## src/rtl/program_loader_pkg.sv

```systemverilog
// Shared definitions for the program loader: default widths, byte constants and FSM states.
// Optional checksum support is enabled by PROGRAM_LOADER_CHECKSUM_EN.
package program_loader_pkg;

    localparam int INS_W_DEF  = 13;
    localparam int ADDR_W_DEF = 8;
    localparam int BYTE_W     = 8;

    typedef enum logic [2:0] {
        IDLE,
        CNT,
        HI,
        LO,
        WR,
`ifdef PROGRAM_LOADER_CHECKSUM_EN
        CHK,
`endif
        DONE,
        ERR
    } state_t;

    // Bits of the HI byte that carry instruction bits; the rest must be zero.
    function automatic logic [BYTE_W-1:0] hi_mask(input int ins_w);
        return 8'((16'd1 << (ins_w - BYTE_W)) - 16'd1);
    endfunction

endpackage

```

## src/rtl/program_loader_checksum.sv

```systemverilog
// 8-bit modular accumulator for the loader byte stream, with a zero check against a final byte.
// Instantiated only when PROGRAM_LOADER_CHECKSUM_EN is defined.
module loader_checksum (
    input  logic       clk,
    input  logic       rst_n,
    input  logic       clr,
    input  logic       add,
    input  logic [7:0] din,
    output logic       sum_zero
);

    logic [7:0] sum;

    always_ff @(posedge clk or negedge rst_n) begin
        if (!rst_n) begin
            sum <= 8'd0;
        end else if (clr) begin
            sum <= 8'd0;
        end else if (add) begin
            sum <= 8'(sum + din);
        end
    end

    assign sum_zero = (8'(sum + din) == 8'd0);

endmodule

```

## src/rtl/program_loader.sv

```systemverilog
// Writes a host byte stream (count, then HI/LO byte pairs) into program memory while holding the core.
// Define PROGRAM_LOADER_CHECKSUM_EN to require a trailing checksum byte before Done.
module program_loader
    import program_loader_pkg::*;
#(
    parameter int INS_W  = INS_W_DEF,
    parameter int ADDR_W = ADDR_W_DEF
) (
    input  logic              clk,
    input  logic              nReset,
    input  logic              Ld_Start,
    input  logic [7:0]        Rx_Data,
    input  logic              Rx_Valid,
    output logic              Rx_Ready,
    output logic              PM_WE,
    output logic [ADDR_W-1:0] PM_Addr,
    output logic [INS_W-1:0]  PM_Data,
    output logic              CPU_nHold,
    output logic              Busy,
    output logic              Done,
    output logic              Err
);

    localparam int          HI_BITS = INS_W - BYTE_W;
    localparam int          CNT_W   = ADDR_W + 1;
    localparam logic [7:0]  HI_MASK = hi_mask(INS_W);

    state_t            state, state_nxt;
    logic [CNT_W-1:0]  count;
    logic              xfer;
    logic              start;
    logic              cnt_bad;
    logic              hi_bad;

    assign xfer    = Rx_Valid & Rx_Ready;
    assign cnt_bad = (Rx_Data == 8'd0) || (32'(Rx_Data) > (32'd1 << ADDR_W));
    assign hi_bad  = |(Rx_Data & ~HI_MASK);

`ifdef PROGRAM_LOADER_CHECKSUM_EN
    logic sum_ok;

    loader_checksum u_checksum (
        .clk      (clk),
        .rst_n    (nReset),
        .clr      (start),
        .add      (xfer && (state == CNT || state == HI || state == LO)),
        .din      (Rx_Data),
        .sum_zero (sum_ok)
    );
`endif

    always_ff @(posedge clk or negedge nReset) begin
        if (!nReset) begin
            state <= IDLE;
        end else begin
            state <= state_nxt;
        end
    end

    always_comb begin
        state_nxt = state;
        Rx_Ready  = 1'b0;
        start     = 1'b0;
        case (state)
            IDLE, DONE, ERR: begin
                if (Ld_Start) begin
                    start     = 1'b1;
                    state_nxt = CNT;
                end
            end
            CNT: begin
                Rx_Ready = 1'b1;
                if (xfer) state_nxt = cnt_bad ? ERR : HI;
            end
            HI: begin
                Rx_Ready = 1'b1;
                if (xfer) state_nxt = hi_bad ? ERR : LO;
            end
            LO: begin
                Rx_Ready = 1'b1;
                if (xfer) state_nxt = WR;
            end
            WR: begin
`ifdef PROGRAM_LOADER_CHECKSUM_EN
                state_nxt = (count == CNT_W'(1)) ? CHK : HI;
`else
                state_nxt = (count == CNT_W'(1)) ? DONE : HI;
`endif
            end
`ifdef PROGRAM_LOADER_CHECKSUM_EN
            CHK: begin
                Rx_Ready = 1'b1;
                if (xfer) state_nxt = sum_ok ? DONE : ERR;
            end
`endif
            default: state_nxt = IDLE;
        endcase
    end

    // Status flags are registered on the transition so they line up with the new state.
    always_ff @(posedge clk or negedge nReset) begin
        if (!nReset) begin
            PM_WE     <= 1'b0;
            PM_Addr   <= '0;
            PM_Data   <= '0;
            CPU_nHold <= 1'b1;
            Busy      <= 1'b0;
            Done      <= 1'b0;
            Err       <= 1'b0;
            count     <= '0;
        end else begin
            PM_WE <= (state == LO) && xfer;
            if (start) begin
                Done      <= 1'b0;
                Err       <= 1'b0;
                PM_Addr   <= '0;
                CPU_nHold <= 1'b0;
                Busy      <= 1'b1;
            end
            if (state == CNT && xfer && !cnt_bad) count <= CNT_W'(Rx_Data);
            if (state == HI && xfer) PM_Data[INS_W-1:BYTE_W] <= Rx_Data[HI_BITS-1:0];
            if (state == LO && xfer) PM_Data[BYTE_W-1:0] <= Rx_Data;
            if (state == WR) begin
                PM_Addr <= PM_Addr + ADDR_W'(1);
                count   <= count - CNT_W'(1);
            end
            if (state_nxt == DONE && state != DONE) begin
                Done      <= 1'b1;
                Busy      <= 1'b0;
                CPU_nHold <= 1'b1;
            end
            if (state_nxt == ERR && state != ERR) begin
                Err  <= 1'b1;
                Busy <= 1'b0;
            end
        end
    end

endmodule

```

## config.mk

```make
export PLATFORM = asap7
export DESIGN_NAME = program_loader
export DESIGN_NICKNAME = d
export VERILOG_FILES = /design/src/rtl/program_loader_pkg.sv /design/src/rtl/program_loader_checksum.sv /design/src/rtl/program_loader.sv
export SDC_FILE = /design/constraint.sdc
export NUM_CORES = 1
export LEC_CHECK = 0
export ABC_CLOCK_PERIOD_IN_PS = 215
export BUFFER_PORTS_ARGS = -buffer_cell BUFx2_ASAP7_75t_R
export CELL_PAD_IN_SITES_DETAIL_PLACEMENT = 0
export CELL_PAD_IN_SITES_GLOBAL_PLACEMENT = 2
export CORE_MARGIN = 1
export CORE_UTILIZATION = 33
export CORNER = BC
export CTS_BUF_LIST = BUFx2_ASAP7_75t_R
export DETAILED_ROUTE_END_ITERATION = 6
export PLACE_DENSITY_LB_ADDON = 0.1
export SLEW_MARGIN = 40
export SYNTH_ARGS = -nofsm -noshare
export SYNTH_HDL_FRONTEND = slang
export SYNTH_HIERARCHICAL = 1
export SYNTH_MINIMUM_KEEP_SIZE = 0
export SYNTH_SLANG_ARGS = --single-unit
```

## constraint.sdc

```tcl
# times in ps, capacitances in fF
create_clock -name clk -period 215 [get_ports clk]
set_clock_uncertainty 10 [all_clocks]
set_input_delay 21.5 -clock clk [delete_from_list [all_inputs] [get_ports clk]]
set_output_delay 21.5 -clock clk [all_outputs]
set_load 2 [all_outputs]
```

* Word-level counts from Yosys, hierarchy flattened
Index checks and enable logic that the tools add are counted.
Cells by class: $add $sub $neg 2, equality and inequality tests 11, muxes and demuxes 21, bitwise gates (word level) 1, reductions and logical operators 17
Operators with widths (count):
- two-way mux 3 bit | 7
- two-way mux 9 bit | 2
- two-way mux 8 bit | 2
- == test 3 bit (second input constant) | 5
- one-hot mux 3 bit (5 select lines) | 1
- == test 9 x 1 -> 1 bit (second input constant) | 1
- two-way mux 1 bit | 9
- OR reduction 3 bit | 3
- subtractor 9 x 1 -> 9 bit (second input constant) | 1
- adder 8 x 1 -> 8 bit (second input constant) | 1
- logical NOT 8 bit | 1
- nonzero test 2 bit | 4
- == test 3 x 2 -> 1 bit (second input constant) | 2
- logical AND 1 bit | 6
- != test 3 bit (second input constant) | 2
- == test 3 x 1 -> 1 bit (second input constant) | 1
- logical NOT 3 bit | 1
- nonzero test 3 bit | 1
- AND 1 bit | 1
- logical NOT 1 bit | 1
Word-level totals: register bits 38, output and inout port bits 27, logic and storage cells 62

* Logic depth before layout (Yosys ltp)
Gate-level depths: netlist of the first run.
word-level depth 10, gate-level depth with buffers 7, gate-level depth less buffers 5

* Worst setup path after synthesis of the first run
No wires, ideal clock.
path kind register to register, start register PM_Addr[0], end register PM_Addr[7], arrival 159.1 ps, required time 189.7 ps, path slack 30.7 ps, stages on the path, launching flop included 6, buffers on the path 0, period minus slack after synthesis 184.3 ps, cells stage by stage DFFASRHQNx1 OR3x1 OR2x2 OR5x1 OR2x2 OAI21x1
On the way: cells in the longest elaborated chain, start to end 2
Ends and longest elaborated chain:
- from (decl) | line program_loader.sv:16 | output logic [ADDR_W-1:0] PM_Addr,
- from (signal assigned) | line program_loader.sv:124 | PM_Addr <= PM_Addr + ADDR_W'(1);
- adder 8 x 1 -> 8 bit | line program_loader.sv:124
- two-way mux 8 bit | line program_loader.sv:123 | if (state == WR) begin
No other way between the ends. A chain may end at the register's enable or synchronous reset.

* Worst setup path after layout of the first run
start register state[0], end register count[4]
On the way: cells in the longest elaborated chain, start to end 7, elaborated cells between the ends (all ways) 11, classes of those cells eq/ne (4); mux (2); bitwise (1); reduce/logical (4)
Ends and longest elaborated chain:
- from (decl) | line program_loader.sv:28 | state_t state, state_nxt;
- from (signal assigned) | line program_loader.sv:56 | state <= state_nxt;
- == test 3 x 2 -> 1 bit / == test 3 x 1 -> 1 bit (equally long branches) | line program_loader.sv:64, program_loader.sv:120
- OR reduction 3 bit (no source line)
- two-way mux 1 bit | line program_loader.sv:64 | case (state)
- AND 1 bit | line program_loader.sv:35 | assign xfer = Rx_Valid & Rx_Ready;
- logical AND 1 bit (2 in a row) | line program_loader.sv:120 | if (state == CNT && xfer && !cnt_bad) count <= CNT_W'(Rx_Data);
- nonzero test 2 bit (no source line)
- to (signal assigned) | line program_loader.sv:120
- to (signal assigned) | line program_loader.sv:125 | count <= count - CNT_W'(1);
- to (decl) | line program_loader.sv:29 | logic [CNT_W-1:0] count;
Several ways; a longest one is shown, not always the timed one.

==> impl_metrics.py, run 1 <==
metrics = {
    "run_status": {
        "status": "finished, final reports clean",
    },
    "sta": {
        "setup_viol": 0,
        "setup_slack_ps": 7.37,
        "finalHoldViolations": 0,
        "rsz0062_at_grt": "no",
        "timing.final.crit_share": 0.966,
        "finalMaxSlewViolations": 0,
        "finalCriticalPeriod_ps": 208,
        "tns_ps": 0,
        "clock.fmax_mhz": 4820,
        "maxSlewHeadroom": 0.628,
        "tightestPinTransition_ps": 119,
        "holdWs_ps": 2.54,
    },
    "logic_synthesis": {
        "yosys_warnings": 32,
        "yosysTopAreaCell": "DFFASRHQNx1",
        "synthArstFlopShare": 1.00,
        "synth_cell_type_count": 36,
        "syn_avg_cell_area_um2": 0.141,
        "netlist_area_um2": 30.7,
        "ys_ff_latch": 38,
        "synthCells": 217,
        "ys.flop_type": "DFFASRHQNx1",
        "seq_area_frac_synth": 0.470,
        "synth_top_area_frac": 0.470,
        "synth_area_leaders": "DFFASRHQNx1 (47%), AO21x1 (8.0%), INVx1 (5.0%), NOR2x1 (3.7%), OAI21x1 (3.4%)",
    },
    "die": {
        "die_area_um2": 136,
        "initial_core_util": 0.338,
        "io_pins": 39,
        "rows": 35,
        "die_y_um": 11.6,
        "core_um2": 90.8,
        "die_w_um": 11.6,
    },
    "layout": {
        "layout-drive-gt1-share": 0.352,
        "syn2layout_area_growth_pct": 27.3,
        "final_common_cell": "BUFx2",
        "fin_nets": 332,
        "n_antenna_cell": 0,
        "layout_common_cells": "BUFx2 (62), DFFASRHQNx1 (38), TIEHIx1 (38), INVx1 (35), AO21x1 (28)",
        "stdcell_count": 391,
        "final.fill_count": 503,
        "stdcell_area_um2": 39.0,
    },
    "flow_run": {
        "drv_cap": 0,
    },
    "detailed_routing": {
        "dr.first_iter.drc_count": 53,
        "firstDrtPassIters": 3,
        "wl_per_cell_um": 1.61,
        "drc_errors": 0,
        "wl_um": 631,
        "viasPerCell": 5.88,
        "via_count": 2301,
        "postRouteAntennaNets": 0,
    },
    "power_and_ir_drop": {
        "p_per_area_nw_per_um2": 32900,
        "peakVddDrop_mv": 7.15,
        "leakage_nw": 18.6,
    },
    "clocking": {
        "cts-buffers-inserted": 5,
        "cts.sinks": 38,
        "cts.clk_slew.worst_paths_ps": 28,
        "cts_max_level": 2,
        "clk_latency_ps": 39,
        "clk_path_buf_depth": 2,
        "clockRootBuffer": "BUFx2",
        "cts_tree": "done",
    },
    "critical_path": {
        "critical_path.max_fanout": 7,
        "timing.rr.end": "count[4]$_DFFE_PN0P_",
        "crit_path_top_delay_cell": "DFFASRHQNx1",
        "reg2regPathDepth": 6,
        "worst-r2r-setup-slack_ps": 7,
        "crit_chain": "BUFx6f, INVx3, AND4x2, OA21x2, AO32x1, AO21x2",
        "cp.buffers_inverters": 2,
        "end_kind": "flip-flop",
        "arrival_ps": 224,
        "cpPeakStageDelay_ps": 59,
        "worst_setup_path_start_kind": "flip-flop",
        "rr_startpoint": "state[0]$_DFF_PN0_",
        "crit_type": "reg2reg",
        "critPathRequiredTime_ps": 232,
        "crit_path_start": "state[0]$_DFF_PN0_",
        "critical_path.top_delay_family": "compound AO/OA/AOI/OAI gates",
    },
    "global_route": {
        "grt_max_degree": 36,
        "track_usage": 0.0584,
        "grt_pass1_wl_mm": 1.01,
        "grt_pass1_vias": 2156,
        "overflow": 0,
    },
    "hold_path": {
        "min_from": "Rx_Data[3]",
        "min_path_cells": 3,
        "whs_endpoint": "count[3]$_DFFE_PN0P_",
        "min_path_type": "in2reg",
    },
    "place": {
        "dp_cells": 363,
        "place.gp.congestion": 0.563,
        "placed_area_um2": 36.9,
        "portBuffers": 38,
        "hpwl_um": 466,
        "place_ws_ps": 6.98,
    },
}
-- state kept, by name (all words and copies together) (netlist names) --
signal / flops
Err: 1
Done: 1
PM_WE: 1
CPU_nHold: 1
PM_Addr: 8
Busy: 1
state: 3
count: 9
PM_Data: 13
-- worst min-delay path, stage by stage --
cell     delay (ps)
BUFx2            10
BUFx2            15
AO221x1          19
-- cells by family after synthesis --
group,after synthesis,share of synthesized area
AO/OA/AOI/OAI,57,0.194
XOR/XNOR,2,0.0105
buffers and inverters,45,0.0851
flip-flops,38,0.470
other,1,0.00143
AND/OR/NAND/NOR,74,0.240
-- Yosys cell counts (5+ instances only) --
cell and count:
AND2x2 11, OAI21x1 9, OA21x2 5, AO21x1 28, NOR2x1 13, NAND2x1 9
AND3x1 7, OR2x2 6, INVx1 35, AND4x1 5, OR3x1 7, DFFASRHQNx1 38
-- repair_timing --
item / CTS / global route
endpoints found under the hold margin: 52 / 1
hold buffers: 17 / 1
endpoints found under the setup margin: 0 / 2
setup buffers: 0 / 2
resized for setup: 0 / 0
-- layer usage --
layer	vias to the layer above	wire length (um)	GRT usage
M3	83	300	0.110
M4	29	39	0.0207
M1	899	-	-
M2	1290	269	0.137
M6	0	0	0
M7	-	0	0
M5	0	22	0.0184
-- power breakdown --
part	internal [mW]	leakage (nW)	switching, mW
sequential	0.381	4.21	0.0887
combinational	0.337	14.1	0.345
clock	0.0405	0.326	0.0904
total	0.759	18.6	0.524
-- how the worst max path moves through the flow --
stage / endpoint / cells past startpoint / slack [ps]
after global routing: count[5]$_DFFE_PN0P_ / 6 / 3
final: count[4]$_DFFE_PN0P_ / 6 / 7
after floorplan: PM_Addr[7]$_DFFE_PN0P_ / 5 / 31
after detailed placement: count[5]$_DFFE_PN0P_ / 5 / 7
after CTS: count[5]$_DFFE_PN0P_ / 5 / 1
after global placement: count[5]$_DFFE_PN0P_ / 5 / 8
-- cell type report --
type / instances / area (um2) / area share
well taps: 70 / 2.04 / 0.0523
multi-input cells: 133 / 13.6 / 0.349
repair buffers: 67 / 5.10 / 0.131
clock buffers: 6 / 0.437 / 0.0112
flip-flops and latches: 38 / 14.4 / 0.369
inverters: 37 / 1.66 / 0.0426
tie cells: 38 / 1.66 / 0.0426
clock inverters: 2 / 0.117 / 0.00299
-- per-stage QoR --
stage	total power, mW	util
floorplan	1.01	-
global placement	1.15	0.407
detailed placement	1.14	0.407
CTS	1.28	0.426
global route	1.34	0.430
finish	1.28	0.430
Note: power is estimated with default switching activity, not from simulation.
==> inputs of run 2 (changes only) <==
CORE_ASPECT_RATIO = 1.2   (was unset)
==> run 2 against run 1 <==
Compared with the run above:
- the run now ends with hold timing unresolved
- total power up 0.28%
- utilization increased by 0.92 points
- die area grew 0.12%
- sequential power decreased by 3%
- sequential cell count is the same
- setup slack improved by 10 ps
- non-clock buffer count rose by 3
- combinational power up 2%
- final area grew 0.93%
- final cell count increased by 2.3%
==> impl_metrics.py, run 2 (synthesized netlist as in run 1, its figures left out) <==
metrics = {
    "run_status": {
        "status": "finished, violations left",
        "violations": "hold timing",
    },
    "detailed_routing": {
        "wl_per_cell_um": 1.61,
        "wl_m3_um": 328,
        "route.m4.wl_um": 45,
        "m2Wirelength_um": 247,
        "dr.first_iter.drc_count": 39,
        "wl_um": 644,
        "via_count": 2240,
        "drc_errors": 0,
        "firstDrtPassIters": 3,
        "postRouteAntennaNets": 0,
        "viasPerCell": 5.60,
    },
    "sta": {
        "rsz0062_at_grt": "no",
        "tightestPinTransition_ps": 116,
        "maxSlewHeadroom": 0.639,
        "clock.fmax_mhz": 5070,
        "finalHoldViolations": 1,
        "finalCriticalPeriod_ps": 197,
        "holdWs_ps": -0.618,
        "setup_viol": 0,
        "tns_ps": 0,
        "timing.final.crit_share": 0.917,
        "finalMaxSlewViolations": 0,
    },
    "critical_path": {
        "crit_chain": "BUFx3, INVx1, OA211x2, AO21x1, AO21x1, NAND2x1",
        "worst_setup_path_start_kind": "flip-flop",
        "path_common_cell": "AO21x1",
        "critical_path.max_fanout": 13,
        "timing.rr.end": "PM_Addr[1]$_DFFE_PN0P_",
        "crit_type": "reg2reg",
        "arrival_ps": 215,
        "rr_startpoint": "state[2]$_DFF_PN0_",
        "cpPeakStageDelay_ps": 42,
        "worst-r2r-setup-slack_ps": 18,
        "end_kind": "flip-flop",
        "critPathRequiredTime_ps": 233,
        "crit_path_top_delay_cell": "DFFASRHQNx1",
        "reg2regPathDepth": 6,
    },
    "clocking": {
        "clk_path_buf_depth": 2,
        "clockRootBuffer": "BUFx2",
        "post_cts_resized": 0,
        "cts.clk_slew.worst_paths_ps": 27,
        "cts.sinks": 38,
        "cts_max_level": 2,
        "cts_tree": "done",
        "cts-buffers-inserted": 5,
        "clk_latency_ps": 40,
    },
    "die": {
        "die_w_um": 10.8,
        "initial_core_util": 0.342,
        "die_area_um2": 136,
        "core_um2": 89.8,
        "rows": 38,
        "io_pins": 39,
        "die_y_um": 12.6,
    },
    "place": {
        "hpwl_um": 463,
        "place.gp.congestion": 0.533,
        "portBuffers": 38,
    },
    "layout": {
        "largest_reg_flops": 13,
        "largestRegisters": "PM_Data (13), count (9), PM_Addr (8)",
        "final_util": 0.439,
        "final_common_cell": "BUFx2",
        "final.fill_count": 517,
        "multi_input_area_um2": 13.6,
        "ff_latch_area_um2": 14.4,
        "n_antenna_cell": 0,
        "syn2layout_area_growth_pct": 28.5,
        "layout_common_cells": "BUFx2 (63), DFFASRHQNx1 (38), TIEHIx1 (38), INVx1 (35), AO21x1 (28)",
        "largest_register": "PM_Data",
        "fin_nets": 335,
        "layout-drive-gt1-share": 0.358,
    },
    "global_route": {
        "grt_pass1_vias": 2262,
        "grt_max_degree": 35,
        "track_usage": 0.0614,
        "overflow": 0,
        "grt_pass1_wl_mm": 1.06,
    },
    "power_and_ir_drop": {
        "peakVddDrop_mv": 4.84,
        "p_per_area_nw_per_um2": 32700,
        "leakage_nw": 18.7,
    },
    "hold_path": {
        "min_path_type": "in2async",
    },
    "flow_run": {
        "drv_cap": 0,
    },
}
==> run 2: cell types whose count changed in the layout (fill, tap and decap cells not counted), sizes merged <==
cell | previous run | this run
BUF | 73 | 76
==> run 2: per-layer routing <==
metal | global-route usage | share of wire | vias to the layer above
M3 | 0.125 | 0.51 | 79
M4 | 0.0238 | 0.070 | 21
M2 | 0.130 | 0.38 | 1235
M5 | 0.0227 | 0.034 | 0
M7 | 0 | 0 | -
M1 | - | - | 905
M6 | 0 | 0 | 0
==> run 2: critical path, delay by kind of cell (launching register included) <==
kind | cells | cell delay (ps)
AO/OA/AOI/OAI | 3 | 83
flip-flops | 1 | 42
buffers and inverters | 2 | 41
AND/OR/NAND/NOR | 1 | 8
==> run 2: worst max-delay path by stage <==
stage | start | endpoint | slack (ps) | depth (start not counted)
2_1_floorplan | PM_Addr[0]$_DFFE_PN0P_ | PM_Addr[7]$_DFFE_PN0P_ | 31 | 5
6_report | state[2]$_DFF_PN0_ | PM_Addr[1]$_DFFE_PN0P_ | 18 | 6
3_5_place_dp | state[2]$_DFF_PN0_ | PM_Addr[1]$_DFFE_PN0P_ | 20 | 6
5_1_grt | state[2]$_DFF_PN0_ | PM_Addr[1]$_DFFE_PN0P_ | 12 | 6
3_3_place_gp | state[2]$_DFF_PN0_ | PM_Addr[1]$_DFFE_PN0P_ | 22 | 6
4_1_cts | state[2]$_DFF_PN0_ | PM_Addr[1]$_DFFE_PN0P_ | 18 | 6
==> run 2: stage by stage <==
step | cells | power [mW] | instance area (um2) | setup WS (ps)
after floorplan | 254 | 1.01 | 32.3 | 30.7
after global placement | 373 | 1.16 | 37.5 | 21.9
after detailed placement | 373 | 1.16 | 37.5 | 20.3
after CTS | 398 | 1.30 | 39.3 | 18.1
after global routing | 400 | 1.35 | 39.4 | 11.9
final | 400 | 1.29 | 39.4 | 17.9
==> run 2: repair_timing <==
item | CTS | global route
setup buffers | 0 | 0
hold buffers | 17 | 2
endpoints found under the hold margin | 51 | 2
==> run 2: layout make-up <==
cell class,count,area share
clock inverters,2,0.00296
repair buffers,70,0.134
tie cells,38,0.0422
clock buffers,6,0.0111
inverters,37,0.0422
flip-flops and latches,38,0.366
well taps,76,0.0562
multi-input cells,133,0.346
==> run 2: power by group <==
part           total, mW  internal, mW  leakage (nW)  switching (mW)
combinational      0.698         0.341          14.2           0.357
sequential         0.458         0.381          4.21          0.0772
clock              0.130        0.0404         0.326          0.0897
==> inputs of run 3 (changes only) <==
PLACE_DENSITY_LB_ADDON = 0.12   (was 0.1)
SYNTH_HIERARCHICAL = unset   (was 1)
SYNTH_MINIMUM_KEEP_SIZE = unset   (was 0)
==> run 3 against run 2 <==
Compared with the run above:
- final cell count is 0.50% lower
- synthesized area stayed put
- maximum frequency decreased by 1.9%
- critical path depth stayed put
- setup slack got worse by 3.8 ps
- sequential share of layout area grew 0.095 points
- utilization is 0.11 points lower
- the run now ends clean
- first-iteration DRC count rose by 92%
- global-route usage decreased by 0.26 points
==> impl_metrics.py, run 3 <==
metrics = {
    "global_route": {
        "grt_pass1_wl_mm": 1.03,
        "grt_max_degree": 39,
        "track_usage": 0.0588,
        "grt_use_m3": 0.114,
        "grt_pass1_vias": 2221,
        "m4_usage": 0.0220,
        "busiest_layer": "M2",
        "overflow": 0,
        "grtUsagem2": 0.132,
    },
    "power_and_ir_drop": {
        "power.internal_uw": 765,
        "clkPwrFrac": 0.101,
        "pwr-share-comb": 0.544,
        "leakage_nw": 18.7,
        "peakVddDrop_mv": 6.04,
        "switching_share": 0.407,
        "power_switching_uw": 524,
        "p_per_area_nw_per_um2": 32800,
        "pwr-share-seq": 0.355,
    },
    "run_status": {
        "status": "finished, final reports clean",
    },
    "clocking": {
        "clk_path_buf_depth": 2,
        "cts_max_level": 2,
        "clk_latency_ps": 40,
        "cts-buffers-inserted": 5,
        "clockRootBuffer": "BUFx2",
        "cts_tree": "done",
        "cts.sinks": 38,
        "cts.clk_slew.worst_paths_ps": 25,
    },
    "layout": {
        "layout-drive-gt1-share": 0.354,
        "n_antenna_cell": 0,
        "layout_common_cells": "BUFx2 (62), DFFASRHQNx1 (38), TIEHIx1 (38), INVx1 (35), AO21x1 (28)",
        "stdcell_area_um2": 39.3,
        "final_common_cell": "BUFx2",
        "largest_reg_flops": 13,
        "stdcell_count": 398,
        "largestRegisters": "PM_Data (13), count (9), PM_Addr (8)",
        "fin_nets": 333,
        "largest_register": "PM_Data",
        "final.fill_count": 504,
        "syn2layout_area_growth_pct": 28.1,
    },
    "place": {
        "placed_area_um2": 37.3,
        "place_ws_ps": 9.79,
        "place.gp.congestion": 0.568,
        "hpwl_um": 454,
        "dp_cells": 371,
        "portBuffers": 38,
    },
    "die": {
        "die_area_um2": 136,
        "initial_core_util": 0.342,
        "io_pins": 39,
        "rows": 38,
        "die_y_um": 12.6,
        "core_um2": 89.8,
        "die_w_um": 10.8,
    },
    "sta": {
        "maxSlewHeadroom": 0.596,
        "setup_slack_ps": 14.0,
        "finalMaxSlewViolations": 0,
        "holdWs_ps": 1.91,
        "setup_viol": 0,
        "tightestPinTransition_ps": 129,
        "tns_ps": 0,
        "finalHoldViolations": 0,
        "finalCriticalPeriod_ps": 201,
        "rsz0062_at_grt": "no",
        "timing.final.crit_share": 0.935,
        "clock.fmax_mhz": 4980,
    },
    "flow_run": {
        "drv_cap": 0,
    },
    "detailed_routing": {
        "wl_per_cell_um": 1.59,
        "drc_errors": 0,
        "postRouteAntennaNets": 0,
        "dr.first_iter.drc_count": 75,
        "via_count": 2253,
        "wl_um": 632,
        "viasPerCell": 5.66,
        "firstDrtPassIters": 3,
    },
    "logic_synthesis": {
        "ys.flop_type": "DFFASRHQNx1",
        "seq_area_frac_synth": 0.470,
        "synth_area_leaders": "DFFASRHQNx1 (47%), AO21x1 (8.0%), INVx1 (5.0%), NOR2x1 (3.7%), OAI21x1 (3.4%)",
        "synthArstFlopShare": 1.00,
        "synth.most_common_cell": "DFFASRHQNx1",
        "synth_cell_type_count": 36,
        "yosys_warnings": 1,
        "syn_avg_cell_area_um2": 0.141,
        "synth_top_area_frac": 0.470,
        "synthCells": 217,
        "yosysTopAreaCell": "DFFASRHQNx1",
        "netlist_area_um2": 30.7,
        "ys_ff_latch": 38,
        "synth.top_cells.by_count": "DFFASRHQNx1 (38), INVx1 (35), AO21x1 (28), NOR2x1 (13), AND2x2 (11)",
    },
    "critical_path": {
        "end_kind": "flip-flop",
        "rr_startpoint": "state[2]$_DFF_PN0_",
        "crit_path_start": "state[2]$_DFF_PN0_",
        "arrival_ps": 218,
        "worst_setup_path_start_kind": "flip-flop",
        "crit_type": "reg2reg",
        "critPathRequiredTime_ps": 233,
        "critical_path.max_fanout": 13,
    },
    "hold_path": {
        "min_path_type": "in2reg",
        "min_from": "Ld_Start",
    },
}
-- run 3: changes by cell type in the layout (fill, tap and decap cells not counted) --
cell,before,now
BUFx3,13,11
BUFx2,63,62
BUFx6f,0,1
-- run 3: area by class of cell --
class	count	area, um2	share of cell area
flip-flops and latches	38	14.4	0.366
clock inverters	2	0.117	0.00297
inverters	37	1.66	0.0423
well taps	76	2.22	0.0564
repair buffers	68	5.19	0.132
clock buffers	6	0.437	0.0111
tie cells	38	1.66	0.0423
multi-input cells	133	13.6	0.346
-- run 3: kinds of logic (layout without fill, tap and decap cells) --
group | count (synthesis) | in the layout | synth area share
and+or+nand+nor | 74 | 74 | 0.240
AOI/OAI and AO/OA | 57 | 57 | 0.194
buffers and inverters | 45 | 113 | 0.0851
DFF | 38 | 38 | 0.470
xor gates and xnor gates | 2 | 2 | 0.0105
other | 1 | 38 | 0.00143
-- run 3: metrics by stage --
stage / util / total power, mW
after CTS: 0.436 / 1.29
after global placement: 0.416 / 1.16
after floorplan: - / 1.01
after detailed placement: 0.416 / 1.15
after global routing: 0.438 / 1.34
final: 0.438 / 1.29
-- run 3: power groups by stage --
stage	Clock, mW	Combinational (mW)	Sequential [mW]
2_1_floorplan	0	0.540	0.475
3_3_place_gp	0	0.684	0.474
3_5_place_dp	0	0.680	0.475
4_1_cts	0.134	0.690	0.467
5_1_grt	0.141	0.738	0.464
6_report	0.130	0.702	0.457
-- run 3: final timing paths --
path,endpoint,slack (ps),cells past startpoint
setup / recovery,PM_Addr[1]$_DFFE_PN0P_,14,6
hold / removal,CPU_nHold$_DFFE_PN1P_,2,4
setup reg to reg,PM_Addr[1]$_DFFE_PN0P_,14,6
hold reg to reg,Err$_DFFE_PN0P_,29,1
max in group asynchronous,CPU_nHold$_DFFE_PN1P_,145,2
min in group asynchronous,Done$_DFFE_PN0P_,4,2
-- run 3: repair_timing --
action	in CTS	in global routing
endpoints found under the hold margin	55	1
setup buffers	0	1
setup endpoints to repair	0	2
gates resized for setup	0	0
hold buffers	17	1
-- run 3: metal layers --
metal	wire length, um	share of wire
M7	0	0
M6	0	0
M5	22	0.035
M4	41	0.065
M3	307	0.49
M2	259	0.41
-- run 3: worst max-delay path: stages (launching register included) --
cell,delay (ps)
DFFASRHQNx1,43
BUFx3,24
INVx1,18
OA211x2,30
AO21x1,30
AO21x1,24
NAND2x1,8
